--- config.mk ---
export PLATFORM = asap7
export DESIGN_NAME = command_sender
export DESIGN_NICKNAME = d
export VERILOG_FILES = /design/src/rtl/cmd_proto_pkg.sv /design/src/rtl/cmd_timeout_timer.sv /design/src/rtl/command_sender.sv
export SDC_FILE = /design/constraint.sdc
export NUM_CORES = 1
export LEC_CHECK = 0
export ABC_AREA = 1
export BUFFER_PORTS_ARGS = -buffer_cell BUFx4_ASAP7_75t_R
export CAP_MARGIN = 0
export CORE_MARGIN = 1.2
export CORE_UTILIZATION = 57
export CORNER = TC
export CTS_CLUSTER_DIAMETER = 20
export DETAILED_ROUTE_END_ITERATION = 10
export PLACE_DENSITY = 0.84
export SYNTH_ARGS = -nofsm -noshare
export SYNTH_HDL_FRONTEND = slang
export SYNTH_SLANG_ARGS = --single-unit
--- constraint.sdc ---
# times in ps, capacitances in fF
create_clock -name clk_i -period 325 [get_ports clk_i]
set_input_delay 32.5 -clock clk_i [delete_from_list [all_inputs] [get_ports clk_i]]
set_output_delay 32.5 -clock clk_i [all_outputs]
set_load 2 [all_outputs]
--- src/rtl/cmd_proto_pkg.sv ---
// Shared definitions for the inter-board command protocol.
// Both command_sender and the switch-board command responder use this package.
package cmd_proto_pkg;

    localparam logic [7:0] CMD_HDR     = 8'hA5;
    localparam logic [7:0] RSP_HDR     = 8'h5A;
    localparam logic [7:0] ERR_TIMEOUT = 8'hFF;
    localparam logic [7:0] ERR_CHKSUM  = 8'hFE;

    typedef enum logic [2:0] {
        IDLE,
        SEND,
        HUNT,
        STAT,
        CHK,
        FIN
    } cmd_sender_state_t;

    // Frame checksums are a plain byte-wise XOR; pass 8'h00 for unused operands.
    function automatic logic [7:0] xorChecksum(input logic [7:0] a,
                                               input logic [7:0] b,
                                               input logic [7:0] c);
        return a ^ b ^ c;
    endfunction

endpackage

--- src/rtl/cmd_timeout_timer.sv ---
// Response timeout counter: cleared while idle/sending, counts while enabled.
// expired_o rises during the TIMEOUT_CYCLES-th enabled cycle and stays up until cleared.
module cmd_timeout_timer #(
    parameter int TIMEOUT_CYCLES = 100000
) (
    input  logic clk_i,
    input  logic rst_i,
    input  logic clear_i,
    input  logic enable_i,
    output logic expired_o
);

    localparam int CNT_W = $clog2(TIMEOUT_CYCLES + 1);
    localparam logic [CNT_W-1:0] LIMIT = CNT_W'(TIMEOUT_CYCLES);
    localparam logic [CNT_W-1:0] LAST  = CNT_W'(TIMEOUT_CYCLES - 1);

    logic [CNT_W-1:0] count_q;
    logic [CNT_W-1:0] count_d;

    // Saturate so a timeout that is deferred by a pop is still seen next cycle.
    always_comb begin
        count_d = count_q;
        if (clear_i) begin
            count_d = '0;
        end else if (enable_i && (count_q != LIMIT)) begin
            count_d = count_q + 1'b1;
        end
    end

    always_ff @(posedge clk_i) begin
        if (rst_i) begin
            count_q <= '0;
        end else begin
            count_q <= count_d;
        end
    end

    assign expired_o = enable_i && (count_q >= LAST);

endmodule

--- src/rtl/command_sender.sv ---
// Initiator side of the command protocol: sends A5/cmd/arg/chk, then parses 5A/status/chk.
// Define CMD_SENDER_RETRY_EN to re-send up to MAX_RETRY times after a timeout or bad checksum.
module command_sender
    import cmd_proto_pkg::*;
#(
    parameter int FIFO_DEPTH     = 16,
    parameter int COUNTER_W      = 5,
    parameter int TIMEOUT_CYCLES = 100000,
    parameter int MAX_RETRY      = 2
) (
    input  logic                 clk_i,
    input  logic                 rst_i,
    input  logic                 req_i,
    input  logic [7:0]           req_cmd_i,
    input  logic [7:0]           req_arg_i,
    output logic                 ready_o,
    output logic                 done_o,
    output logic                 ok_o,
    output logic [7:0]           resp_status_o,
    output logic                 tf_push_o,
    output logic [7:0]           tdr_o,
    input  logic [COUNTER_W-1:0] tf_count_i,
    output logic                 rf_pop_o,
    input  logic [7:0]           rdr_i,
    input  logic [COUNTER_W-1:0] rf_counter_i
);

    localparam logic [COUNTER_W-1:0] DEPTH_CNT = COUNTER_W'(FIFO_DEPTH);

    cmd_sender_state_t state_q, state_d;
    logic [1:0] byteIdx_q, byteIdx_d;
    logic [7:0] cmd_q, cmd_d;
    logic [7:0] arg_q, arg_d;
    logic [7:0] status_q, status_d;
    logic       ok_q, ok_d;
    logic [7:0] respStatus_q, respStatus_d;

    logic       push;
    logic       pop;
    logic [7:0] txByte;
    logic       errValid;
    logic [7:0] errCode;
    logic       timerEn;
    logic       expired;
    logic       rxAvail;
    logic       txSpace;

`ifdef CMD_SENDER_RETRY_EN
    localparam int RETRY_W = (MAX_RETRY > 0) ? $clog2(MAX_RETRY + 1) : 1;
    logic [RETRY_W-1:0] retryCnt_q, retryCnt_d;
`else
    logic unusedRetryCfg;
    assign unusedRetryCfg = (MAX_RETRY != 0);
`endif

    assign rxAvail = (rf_counter_i != '0);
    assign txSpace = (tf_count_i < DEPTH_CNT);
    assign timerEn = (state_q == HUNT) || (state_q == STAT) || (state_q == CHK);

    cmd_timeout_timer #(
        .TIMEOUT_CYCLES(TIMEOUT_CYCLES)
    ) uTimer (
        .clk_i    (clk_i),
        .rst_i    (rst_i),
        .clear_i  (!timerEn),
        .enable_i (timerEn),
        .expired_o(expired)
    );

    always_comb begin
        unique case (byteIdx_q)
            2'd0:    txByte = CMD_HDR;
            2'd1:    txByte = cmd_q;
            2'd2:    txByte = arg_q;
            default: txByte = xorChecksum(CMD_HDR, cmd_q, arg_q);
        endcase
    end

    // A pop in the same cycle as expiry wins; the timeout is only acted on when no byte arrived.
    always_comb begin
        state_d      = state_q;
        byteIdx_d    = byteIdx_q;
        cmd_d        = cmd_q;
        arg_d        = arg_q;
        status_d     = status_q;
        ok_d         = ok_q;
        respStatus_d = respStatus_q;
        push         = 1'b0;
        pop          = 1'b0;
        errValid     = 1'b0;
        errCode      = 8'h00;
`ifdef CMD_SENDER_RETRY_EN
        retryCnt_d   = retryCnt_q;
`endif

        unique case (state_q)
            IDLE: begin
                pop = rxAvail;
                if (req_i) begin
                    cmd_d        = req_cmd_i;
                    arg_d        = req_arg_i;
                    ok_d         = 1'b0;
                    respStatus_d = 8'h00;
                    byteIdx_d    = 2'd0;
                    state_d      = SEND;
`ifdef CMD_SENDER_RETRY_EN
                    retryCnt_d   = '0;
`endif
                end
            end
            SEND: begin
                if (txSpace) begin
                    push = 1'b1;
                    if (byteIdx_q == 2'd3) begin
                        byteIdx_d = 2'd0;
                        state_d   = HUNT;
                    end else begin
                        byteIdx_d = byteIdx_q + 2'd1;
                    end
                end
            end
            HUNT: begin
                if (rxAvail) begin
                    pop = 1'b1;
                    if (rdr_i == RSP_HDR) begin
                        state_d = STAT;
                    end
                end else if (expired) begin
                    errValid = 1'b1;
                    errCode  = ERR_TIMEOUT;
                end
            end
            STAT: begin
                if (rxAvail) begin
                    pop      = 1'b1;
                    status_d = rdr_i;
                    state_d  = CHK;
                end else if (expired) begin
                    errValid = 1'b1;
                    errCode  = ERR_TIMEOUT;
                end
            end
            CHK: begin
                if (rxAvail) begin
                    pop = 1'b1;
                    if (rdr_i == xorChecksum(RSP_HDR, status_q, 8'h00)) begin
                        ok_d         = 1'b1;
                        respStatus_d = status_q;
                        state_d      = FIN;
                    end else begin
                        errValid = 1'b1;
                        errCode  = ERR_CHKSUM;
                    end
                end else if (expired) begin
                    errValid = 1'b1;
                    errCode  = ERR_TIMEOUT;
                end
            end
            FIN: begin
                state_d = IDLE;
            end
            default: begin
                state_d = IDLE;
            end
        endcase

        if (errValid) begin
`ifdef CMD_SENDER_RETRY_EN
            if (retryCnt_q < RETRY_W'(MAX_RETRY)) begin
                retryCnt_d = retryCnt_q + 1'b1;
                byteIdx_d  = 2'd0;
                state_d    = SEND;
            end else begin
                ok_d         = 1'b0;
                respStatus_d = errCode;
                state_d      = FIN;
            end
`else
            ok_d         = 1'b0;
            respStatus_d = errCode;
            state_d      = FIN;
`endif
        end
    end

    always_ff @(posedge clk_i) begin
        if (rst_i) begin
            state_q      <= IDLE;
            byteIdx_q    <= 2'd0;
            cmd_q        <= 8'h00;
            arg_q        <= 8'h00;
            status_q     <= 8'h00;
            ok_q         <= 1'b0;
            respStatus_q <= 8'h00;
        end else begin
            state_q      <= state_d;
            byteIdx_q    <= byteIdx_d;
            cmd_q        <= cmd_d;
            arg_q        <= arg_d;
            status_q     <= status_d;
            ok_q         <= ok_d;
            respStatus_q <= respStatus_d;
        end
    end

`ifdef CMD_SENDER_RETRY_EN
    always_ff @(posedge clk_i) begin
        if (rst_i) begin
            retryCnt_q <= '0;
        end else begin
            retryCnt_q <= retryCnt_d;
        end
    end
`endif

    // Strobes are masked during reset so an aborted frame stops immediately.
    assign tf_push_o     = push && !rst_i;
    assign rf_pop_o      = pop && !rst_i;
    assign tdr_o         = tf_push_o ? txByte : 8'h00;
    assign ready_o       = (state_q == IDLE);
    assign done_o        = (state_q == FIN);
    assign ok_o          = ok_q;
    assign resp_status_o = respStatus_q;

endmodule

## Yosys cells after proc, flatten, opt, wreduce, memory -nomap -nowiden

Cells that the tools add are included.

| cells by class | value |
|---|---|
| reductions and logical operators | 24 |
| mux-type cells | 39 |
| bitwise gates (word level) | 4 |
| add/sub/neg operators | 2 |
| eq/ne operators | 27 |
| $lt $le $gt $ge | 2 |

Operators with widths:

| operator | number |
|---|---|
| two-way mux 8 bit | 9 |
| one-hot mux 8 bit (2 select lines) | 2 |
| two-way mux 3 bit | 9 |
| one-hot mux 8 bit (3 select lines) | 1 |
| adder 17 x 1 -> 17 bit, second input constant | 1 |
| greater-or-equal comparator 17 bit, second input constant | 1 |
| != test 17 bit, second input constant | 1 |
| AND reduction 8 bit | 2 |
| != test 3 bit, second input constant | 5 |
| one-hot mux 3 bit (5 select lines) | 1 |
| != test 2 bit, second input constant | 6 |
| two-way mux 1 bit | 10 |
| != test 3 x 2 -> 1 bit, second input constant | 3 |
| == test 8 x 7 -> 1 bit, second input constant | 1 |
| == test 8 bit | 1 |
| NOT 4 bit | 2 |
| AND reduction 4 bit | 2 |
| bitwise XOR 8 bit | 1 |
| == test 3 x 2 -> 1 bit, second input constant | 2 |
| == test 3 bit, second input constant | 2 |
| two-way mux 2 bit | 3 |
| one-hot mux 1 bit (2 select lines) | 3 |
| OR reduction 2 bit | 3 |
| less-than comparator 5 bit, second input constant | 1 |
| other kinds (18) | 26 |

| storage, ports and cells | value |
|---|---|
| output and inout bits | 21 |
| flip-flop bits (word level) | 55 |
| word-level logic and storage cells | 107 |
| input bits | 37 |

## Depth between registers and ports, before layout

Gate-level depths: netlist of the first run.

| logic depth | value |
|---|---|
| depth in word-level cells | 9 |
| depth in mapped cells | 11 |
| gate-level depth less buffers | 11 |

## Hierarchy

A second synthesis of the first run with hierarchy kept.

| second synthesis, totals | value |
|---|---|
| cells, all modules | 455 |
| area total of the unflattened synthesis | 55.798 sq um |

Modules (own cells, without submodules):

| module | instances | area an instance (sq um) | cells an instance |
|---|---|---|---|
| command_sender | 1 | 37.777 | 302 |
| cmd_timeout_timer | 1 | 18.021 | 153 |

## Least setup slack after synthesis of the first run

OpenSTA, ideal clock, no wires.

| path | value |
|---|---|
| path kind | reg-to-reg |
| from | register state_q[2] |
| to | register uTimer.count_q[15] |
| buffers on the path | 0 |
| arrival time | 283.9 ps |
| slack | 20.8 ps |
| cell stages (with the launch flop) | 10 |
| required time | 304.7 ps |
| cells stage by stage | DFFHQNx1 -> INVx4 -> AND3x4 -> NOR2x2 -> INVx2 -> OAI21x1 -> NOR2x2 -> AND3x4 -> AOI21x1 -> NOR2x2 |

| on the way | value |
|---|---|
| word-level cells in the longest chain between the ends | 5 |
| elaborated cells between the ends (all ways) | 8 |

RTL lines:

| item | RTL line | text |
|---|---|---|
| start: declaration | command_sender.sv:30 | `cmd_sender_state_t state_q, state_d;` |
| start signal: assignment | command_sender.sv:196 | `state_q <= state_d;` |
| == test 3 x 2 -> 1 bit | command_sender.sv:58 | `assign timerEn = (state_q == HUNT) \|\| (state_q == STAT) \|\| (state_q == CHK);` |
| logical OR 1 bit | command_sender.sv:58 |  |
| logical OR 1 bit (*) | command_sender.sv:58 |  |
| NOT 1 bit (no source line) | - |  |
| OR reduction 2 bit (no source line) | - |  |
| end signal: assignment | cmd_timeout_timer.sv:34 | `count_q <= count_d;` |
| end: declaration | cmd_timeout_timer.sv:17 | `logic [CNT_W-1:0] count_q;` |

Mark *: on every way between the ends. The rest lies on a longest branch, timed or not.
A chain may end at the register's enable or synchronous reset.

## Worst setup path after layout of the first run

| path | value |
|---|---|
| from | register state_q[2] |
| to | output port tdr_o[1] |

| on the way | value |
|---|---|
| word-level cells in the longest chain between the ends | 4 |

RTL lines:

| item | RTL line | text |
|---|---|---|
| == test 3 x 1 -> 1 bit | command_sender.sv:96 | `unique case (state_q)` |
| two-way mux 1 bit | command_sender.sv:96 |  |
| logical AND 1 bit | command_sender.sv:217 | `assign tf_push_o = push && !rst_i;` |
| two-way mux 8 bit | command_sender.sv:219 | `assign tdr_o = tf_push_o ? txByte : 8'h00;` |
| end: declaration | command_sender.sv:21 | `output logic [7:0] tdr_o,` |

No other way between the ends.

==> run metrics, run 1 <==
die width roughly 11 microns; min Tclk post-route 315 ps; Avg Synthesized Cell Area 0.126 sq um; # nets final roughly 480; CTS tree built; clk buf depth 2; CP peak stage delay around 73 ps; WL/cell approximately 1.6 microns; Hold Path Depth 2; Routed Antenna Nets 0; first-pass GRT wire length 1390 microns; vias per cell about 6.4; critical path data required time about 300 ps; Worst setup EP type primary output; largest net degree at the start of global routing 33; Hold Path End cmd_q[3]; Power Dens Cells approximately 14,000 mW/mm^2; clk slew on worst S/H paths 51 ps; Clock Latency Late Sink just over 60 ps; CTS buffer count 5; Mapped Area between 40 and 50 sq um; RSZ-0062 raised after global routing no; VDD IR-drop max approximately 4300 uV; placement row count 32; Layout area overhead 22.0%; max cap viols 0; Worst Hold Class in2reg; Setup crit start kind flip-flop; Post-Place Worst Slack 26.4 ps; CP Data Arrival Time roughly 280 ps; core area between 70 and 80 sq um; full die area 131 sq um; Peak Freq about 3200 MHz; r2r endpoint state_q[2]; worst-margin pin slew 93.4 ps; WHS 3.54 ps; Layout Utilization between 70% and 80%; drt first pass iters 2; Max transition margin around 71%; Synth Register Bits 55; n_diodes 0; final setup skew between 7 and 8 ps; commonest non-fill, non-tap cell in the layout NAND2x1; commonest cells after routing, fill and taps aside NAND2x1 (57), DFFHQNx1 (54), BUFx4 (53); critical path class reg2out; CTS sink count 55; global route overflow 0; DRC 0; post-DP HPWL 627 microns; IO buf count 53; Total Routing Usage GR under 10%; boundary pin count 58; DR vias around 3,300; share of post-route cells with drive strength above 1 roughly 40%; Cell variety after synth 32; CTS root buffer BUFx2; CP bufs+invs 2; reg2reg start state_q[0]; leakage around 52 nW; CP max FO 9; Detailed Route WL between 800 and 900 microns; status finished clean; endpoints failing setup 0; DIE HEIGHT about 11 microns; Final Cycle Share slightly below 100%; initial core utilization between 50 and 60%; GP Congestion 0.536; reg2reg setup slack approximately 13 ps; CP top delay family simple AND/OR/NAND/NOR gates; H-tree levels 2; Most used DFF post-synth DFFHQNx1; ys async rst share 0%; Slew Limit Fails 0; sequential share of the synthesized area roughly 35%; crit-path cells BUFx3 > AND3x4 > AND3x4 > AND2x2 > BUFx4; post-synthesis net count slightly above 400; Setup TNS 0 ps; CP dominant cell by count AND3x4; fill cell count 383; number of hold violations in the final report 0; vias in the first global route about 3,200; DR iter-0 viols between 100 and 150; slowest stage cell, crit path DFFHQNx1; warnings from Yosys 1; HP Start req_cmd_i[3]; Syn Inst Count 369; Critical path origin state_q[2]; R2R depth 10; worst setup margin ~9.7 ps
-- final cells by class --
| class | count | area [sq um] | share of cell area (%) |
|---|---|---|---|
| sequential | 55 | 16.1 | 28.3 |
| clock buffer | 8 | 1.08 | 1.90 |
| inverter | 47 | 2.25 | 3.96 |
| timing repair buffer | 85 | 8.06 | 14.2 |
| multi-input combinational | 253 | 27.4 | 48.3 |
| tap | 64 | 1.87 | 3.29 |
-- through the flow --
stage,power (mW),cell area [sq um],std cells
floorplan,0.573,46.5,369
global placement,0.641,54.0,487
detailed placement,0.645,54.0,487
CTS,0.771,55.6,498
global route,0.801,56.7,512
finish,0.775,56.7,512
-- worst reg2reg max path, stage by stage (launching register included) --
cell,delay [ps]
DFFHQNx1,63
BUFx3,20
BUFx3,16
AND3x4,32
INVx3,16
AO21x2,39
NOR2x1,20
INVx2,16
NAND2x2,32
NOR2x1,28
AOI21x1,16
-- registers in the layout, summed over array words and instances (netlist names) --
signal / count
ok_o: 1
state_q: 3
uTimer.count_q: 17
byteIdx_q: 2
status_q: 8
resp_status_o: 8
arg_q: 8
cmd_q: 8
-- synth_stat cells (8+ instances only) --
cell	instances	area, sq um
AND2x2	14	1.22
AND3x1	20	1.75
AOI21x1	18	2.10
BUFx2	13	0.948
DFFHQNx1	55	16.0
INVx1	39	1.71
NAND2x1	57	4.99
NOR2x1	29	2.54
OA211x2	25	2.92
OAI21x1	11	1.28
OR3x1	16	1.40
XNOR2x2	8	1.28
XOR2x2	8	1.28
-- timing repair --
item | 4_1_cts | 5_1_grt
hold buffers | 1 | 13
setup buffers | 2 | 1
gates cloned | 0 | 0
endpoints found under the hold margin | 8 | 13
endpoints found under the setup margin | 9 | 8
resized for setup | 6 | 1
-- where the power goes --
part           internal, mW  total (mW)  switching (mW)
logic                 0.162       0.349           0.187
clock network        0.0621       0.127          0.0647
registers             0.269       0.300          0.0308
-- worst max path at each step --
stage / endpoint / slack (ps) / cells past startpoint
2_1_floorplan: uTimer.count_q[15] / 21 / 9
3_3_place_gp: state_q[2] / 29 / 8
3_5_place_dp: state_q[2] / 26 / 9
4_1_cts: tdr_o[6] / 4 / 6
5_1_grt: tdr_o[6] / 2 / 5
6_report: tdr_o[1] / 10 / 5
-- metal layers --
layer  wire length [microns]  share of wire [%]  GRT usage (%)
M7                         0                  0              0
M4                        62                7.5           2.36
M2                       352                 43           18.4
M5                        21                2.5           1.98
M3                       389                 47           14.8
M6                         0                  0              0
-- kinds of logic after synthesis --
group | count (synthesis) | share of synthesized area, %
AND/OR/NAND/NOR | 165 | 34.7
AO/OA/AOI/OAI | 72 | 18.2
buffers and inverters | 61 | 7.06
flip-flops | 55 | 34.5
XOR/XNOR | 16 | 5.52
No activity file was read; power rests on OpenSTA's default activity.
==> inputs of run 2 (changes only) <==
--- a/config.mk
+++ b/config.mk
@@ -6,14 +6,17 @@
 export NUM_CORES = 1
 export LEC_CHECK = 0
 export ABC_AREA = 1
+export ABC_CLOCK_PERIOD_IN_PS = 325
 export BUFFER_PORTS_ARGS = -buffer_cell BUFx4_ASAP7_75t_R
 export CAP_MARGIN = 0
+export CELL_PAD_IN_SITES_DETAIL_PLACEMENT = 1
+export CELL_PAD_IN_SITES_GLOBAL_PLACEMENT = 1
 export CORE_MARGIN = 1.2
-export CORE_UTILIZATION = 57
+export CORE_UTILIZATION = 45
 export CORNER = TC
 export CTS_CLUSTER_DIAMETER = 20
 export DETAILED_ROUTE_END_ITERATION = 10
-export PLACE_DENSITY = 0.84
+export PLACE_DENSITY = 0.85
 export SYNTH_ARGS = -nofsm -noshare
 export SYNTH_HDL_FRONTEND = slang
 export SYNTH_SLANG_ARGS = --single-unit
==> run 2 against run 1 <==
Effect of this change:
- highest routed layer unchanged
- sequential power is essentially flat
- critical endpoint is now uTimer.count_q[4]
- worst hold slack gained 3.7 ps
- core utilization shrank 16 points
- critical path type is now reg2reg
- largest cell class unchanged
- register-to-register slack gained 2 ps
==> run metrics, run 2 (synthesized netlist as in run 1, its figures left out) <==
status finished clean; Layout area overhead 23.7%; CTS tree built; first-pass GRT wire length between 1500 and 2000 microns; boundary pin count 58; die width approximately 13 microns; reg2reg start state_q[2]; Peak Freq 3220 MHz; worst setup margin around 15 ps; WL/cell ~1.8 microns; non-filler cells, final between 500 and 600; Setup TNS 0 ps; post-DP HPWL just under 700 microns; Worst setup EP type flip-flop; Worst Hold Class in2reg; fill cell count between 700 and 800; Final Cycle Share 95.4%; clk buf depth 2; Routed Antenna Nets 0; Total Routing Usage GR under 10%; Power Dens Cells 13,400 mW/mm^2; H-tree levels 2; clk slew on worst S/H paths 56 ps; placement row count 37; critical path data required time approximately 370 ps; full die area 158 sq um; largest reg by FF count uTimer.count_q; Multi-input gate area about 27 sq um; commonest non-fill, non-tap cell in the layout NAND2x1; commonest cells after routing, fill and taps aside NAND2x1 (57), DFFHQNx1 (54), BUFx4 (53); CTS sink count 55; vias in the first global route 3,287; WL M4 roughly 48 microns; drt first pass iters 2; number of hold violations in the final report 0; crit-path cells BUFx3 > INVx4 > AND3x4 > NOR2x2 > INVx2 > OAI21x1 > BUFx3 > INVx2 > NAND2x1 > OR3x1 > AOI21x1; Detailed Route WL 948 microns; DRC 0; max cap viols 0; Setup crit start kind flip-flop; M3 wire length 471 microns; IO buf count 53; HP Start rst_i; Post-Place Worst Slack approximately 23 ps; CP max FO 7; max reg flops 17; # nets final a little under 500; global route overflow 0; VDD IR-drop max 4390 uV; DR vias 3,362; Critical path origin state_q[2]; initial core utilization 46.1%; Max transition margin 71.0%; DR iter-0 viols a little under 70; CP Data Arrival Time about 360 ps; DIE HEIGHT 12.6 microns; final setup skew between 6 and 7 ps; RSZ-0062 raised after global routing no; share of post-route cells with drive strength above 1 approximately two fifths; Routed M2 length approximately 400 microns; CTS root buffer BUFx2; largest net degree at the start of global routing 33; vias per cell ~6.4; GP Congestion around 0.55; dpl cells about 490; endpoints failing setup 0; Clock Latency Late Sink 62 ps; storage element area about 16 sq um; min Tclk post-route about 310 ps; slowest stage cell, crit path DFFHQNx1; n_diodes 0; CP peak stage delay around 63 ps; critical path class reg2reg; leakage between 50 and 60 nW; Slew Limit Fails 0; CTS buffer count 5; core area between 100 and 150 sq um; worst-margin pin slew around 93 ps
==> run 2: where the power goes <==
group | internal, mW | switching, mW | total, mW
registers | 0.269 | 0.0304 | 0.300
clock network | 0.0502 | 0.0708 | 0.121
logic | 0.159 | 0.188 | 0.347
total | 0.478 | 0.289 | 0.768
==> run 2: critical path, delay by kind of cell, from the launching register on <==
kind,cells,cell delay (ps)
DFF,1,63
AOI/OAI and AO/OA,2,35
and+or+nand+nor,4,100
buffers and inverters,5,93
==> run 2: area by class of cell <==
| cell class | instances | area share (%) |
|---|---|---|
| clock buffers | 6 | 1.40 |
| inverters | 47 | 3.88 |
| multi-input cells | 253 | 47.6 |
| clock inverters | 2 | 0.685 |
| flip-flops and latches | 55 | 27.9 |
| repair buffers | 92 | 14.7 |
| well taps | 74 | 3.75 |
==> run 2: metal layers <==
metal / part of all wire, % / up-vias / global-route usage, %
M1: - / 1376 / -
M3: 50 / 114 / 14.3
M4: 5.1 / 28 / 2.01
M6: 0 / 0 / 0
M5: 3.4 / 0 / 1.97
M2: 42 / 1844 / 16.0
M7: 0 / - / 0
==> run 2: path summary, 6_finish.rpt <==
| kind | slack [ps] | end | depth (start not counted) |
|---|---|---|---|
| worst max-delay path | 15 | uTimer.count_q[4] | 11 |
| worst min-delay path | 7 | resp_status_o[3] | 3 |
| worst max register to register | 15 | uTimer.count_q[4] | 11 |
| worst min register to register | 59 | uTimer.count_q[4] | 1 |
==> run 2: stage by stage <==
stage	total power [mW]	util, %	cell area (sq um)	hold slack (ps)
floorplan	0.573	-	46.5	51.9
global placement	0.637	53.5	53.9	58.6
detailed placement	0.642	53.5	53.9	58.2
CTS	0.764	55.8	56.3	0.0742
global route	0.795	57.0	57.5	3.71
finish	0.768	57.0	57.5	7.21
==> run 2: repair_timing <==
action,in CTS,in global routing
setup buffers,3,0
endpoints found under the hold margin,17,15
endpoints found under the setup margin,9,8
resized for setup,4,2
hold buffers,10,15
==> inputs of run 3 (changes only) <==
--- a/config.mk
+++ b/config.mk
@@ -5,7 +5,6 @@
 export SDC_FILE = /design/constraint.sdc
 export NUM_CORES = 1
 export LEC_CHECK = 0
-export ABC_AREA = 1
 export ABC_CLOCK_PERIOD_IN_PS = 325
 export BUFFER_PORTS_ARGS = -buffer_cell BUFx4_ASAP7_75t_R
 export CAP_MARGIN = 0
==> run 3 against run 2 <==
Effect of this change:
- first-iteration DRC count is 41% lower
- cell area is 7.1% lower
- fmax decreased by 2.6%
- sequential power increased by 1%
- synthesized area down 7.0%
- total power decreased by 2.8%
- die area shrank 5.7%
- highest routed layer unchanged
- core utilization grew 1.2 points
- clock-buffer cell count grew 1
==> run metrics, run 3 <==
Detailed Route WL 905 microns; commonest cells after routing, fill and taps aside DFFHQNx1 (53), BUFx4 (53), OA211x2 (38); drt first pass iters 4; vias in the first global route 3,105; Power Dens Cells around 14,000 mW/mm^2; max reg flops 17; Multi-input gate area roughly 24 sq um; CTS buffer count 5; M3 wire length between 400 and 500 microns; CTS root buffer BUFx2; worst-margin pin slew 97.3 ps; sequential power share about two fifths; fill cell count around 680; Setup crit start kind flip-flop; Clk pwr share between 10% and 20%; critical path data required time between 200 and 300 ps; Clock Latency Late Sink 63 ps; DRC 0; Cell variety after synth 32; CP max FO 12; number of hold violations in the final report 0; Worst setup EP type primary output; VDD IR-drop max 4410 uV; sequential share of the synthesized area 37.1%; core area just over 90 sq um; leakage 52.1 nW; Hold Path Depth 2; Worst Hold Class in2reg; min Tclk post-route about 320 ps; logic gate share of total power approximately 43%; Most used DFF post-synth DFFHQNx1; boundary pin count 58; warnings from Yosys 1; post-DP HPWL about 640 microns; reg2reg start state_q[2]; Slew Limit Fails 0; Routed M2 length 363 microns; Synth Register Bits between 50 and 60; Layout area overhead 23.5%; Routed Antenna Nets 0; reg2reg setup slack about 20 ps; post-synthesis net count 368; max cap viols 0; top post-synthesis cells by count DFFHQNx1 (55), OA211x2 (38), NAND2x1 (34); final setup skew around 7.6 ps; vias per cell ~6.7; global route overflow 0; PnR Total Power 746 uW; largest cells by area after synthesis DFFHQNx1 (37%), OA211x2 (10%), NAND2x1 (6.9%); share of post-route cells with drive strength above 1 a little over half; WL/cell about 1.9 microns; WL M4 50 microns; GP Congestion ~0.53; ys async rst share 0%; placement row count 35; CTS tree built; Max transition margin between 60% and 70%; Placed Area approximately 50 sq um; die width around 12 microns; DR vias 3,232; switching part of the total between 30% and 40%; status finished clean; R2R depth 7; Mapped Area between 40 and 50 sq um; storage element area 16.1 sq um; clk buf depth 2; Finished Cell Area 53.4 sq um; DR iter-0 viols 40; DIE HEIGHT between 10 and 15 microns; initial core utilization 47.0%; Peak Freq between 3000 and 4000 MHz; largest net degree at the start of global routing 34; area leader, netlist DFFHQNx1; Psw roughly 250 uW; Hold Path End status_q[1]; endpoints failing setup 0; IO buf count 53; H-tree levels 2; largest reg by FF count uTimer.count_q; n_diodes 0; Total Routing Usage GR under 10%; Final Cycle Share roughly 98%; CTS sink count 55; top-count cell post-synth DFFHQNx1; critical path class reg2out; full die area 149 sq um; Syn Inst Count 331; Avg Synthesized Cell Area 0.131 sq um; r2r endpoint uTimer.count_q[11]; CP Data Arrival Time around 290 ps; clk slew on worst S/H paths around 53 ps; Yosys top cell area share between 30% and 40%; # nets final about 450; HP Start rdr_i[1]; P_int ~500 uW; first-pass GRT wire length roughly 1400 microns
## run 3: cell count changes after synthesis, moves of 7 or more
cell / change
OA22x2: +7
AOI21x1: -9
INVx1: -7
OA211x2: +13
NAND2x1: -23
OR4x1: +10
NAND3x1: -7
NOR2x1: -21
## run 3: area by class of cell
class,count,area share (%)
multi-input combinational,225,45.4
sequential,55,30.1
timing repair buffer,91,15.9
tap,70,3.82
inverter,33,2.79
clock buffer,7,1.72
clock inverter,1,0.191
timing repair inverter,1,0.109
## run 3: how the worst max path moves through the flow
stage	startpoint	endpoint	slack [ps]	depth (start not counted)
after floorplan	uTimer.count_q[14]	uTimer.count_q[13]	38	8
after global placement	uTimer.count_q[3]	uTimer.count_q[13]	30	5
after detailed placement	uTimer.count_q[3]	uTimer.count_q[11]	26	5
after CTS	state_q[2]	tdr_o[4]	2	5
after global routing	state_q[1]	tdr_o[4]	-2	6
final	state_q[0]	tdr_o[4]	7	5
## run 3: timing repair
item / 4_1_cts / 5_1_grt
hold buffers: 1 / 15
gates resized for setup: 3 / 3
pin swaps: 0 / 1
setup buffers: 1 / 8
gates cloned: 0 / 1
endpoints found under the hold margin: 10 / 15
endpoints found under the setup margin: 9 / 8
## run 3: kinds of logic after synthesis
logic type             synth area share, %
XOR/XNOR                              6.31
buffers and inverters                 6.98
AND/OR/NAND/NOR                       25.1
AO/OA/AOI/OAI                         24.5
flip-flops                            37.1
## run 3: power groups by stage
| stage | registers, mW | logic [mW] | clock network, mW |
|---|---|---|---|
| finish | 0.304 | 0.320 | 0.121 |
| CTS | 0.305 | 0.298 | 0.122 |
| global placement | 0.315 | 0.291 | 0 |
| floorplan | 0.309 | 0.240 | 0 |
| global route | 0.308 | 0.336 | 0.128 |
| detailed placement | 0.315 | 0.295 | 0 |
## run 3: metrics by stage
stage	util (%)	instances	setup WS, ps	TNS, ps	hold slack [ps]
after CTS	56.0	459	2.14	0	1.47
after global routing	58.1	483	-2.16	-6.88	0.273
after global placement	54.7	449	29.6	0	66.7
final	58.1	483	6.53	0	2.63
after detailed placement	54.7	449	25.7	0	67.6
after floorplan	-	331	38.0	0	43.7
## run 3: critical path, stage by stage, from the launching register on
cell and delay [ps]:
DFFHQNx1 66, BUFx3 34, OR4x1 49, INVx2 22, OA21x2 26, BUFx4 24
## run 3: metal layers
metal / part of all wire, % / GRT usage, %
M3: 50 / 14.4
M7: 0 / 0
M6: 0 / 0
M2: 40 / 15.6
M4: 5.5 / 1.84
M5: 3.9 / 2.03
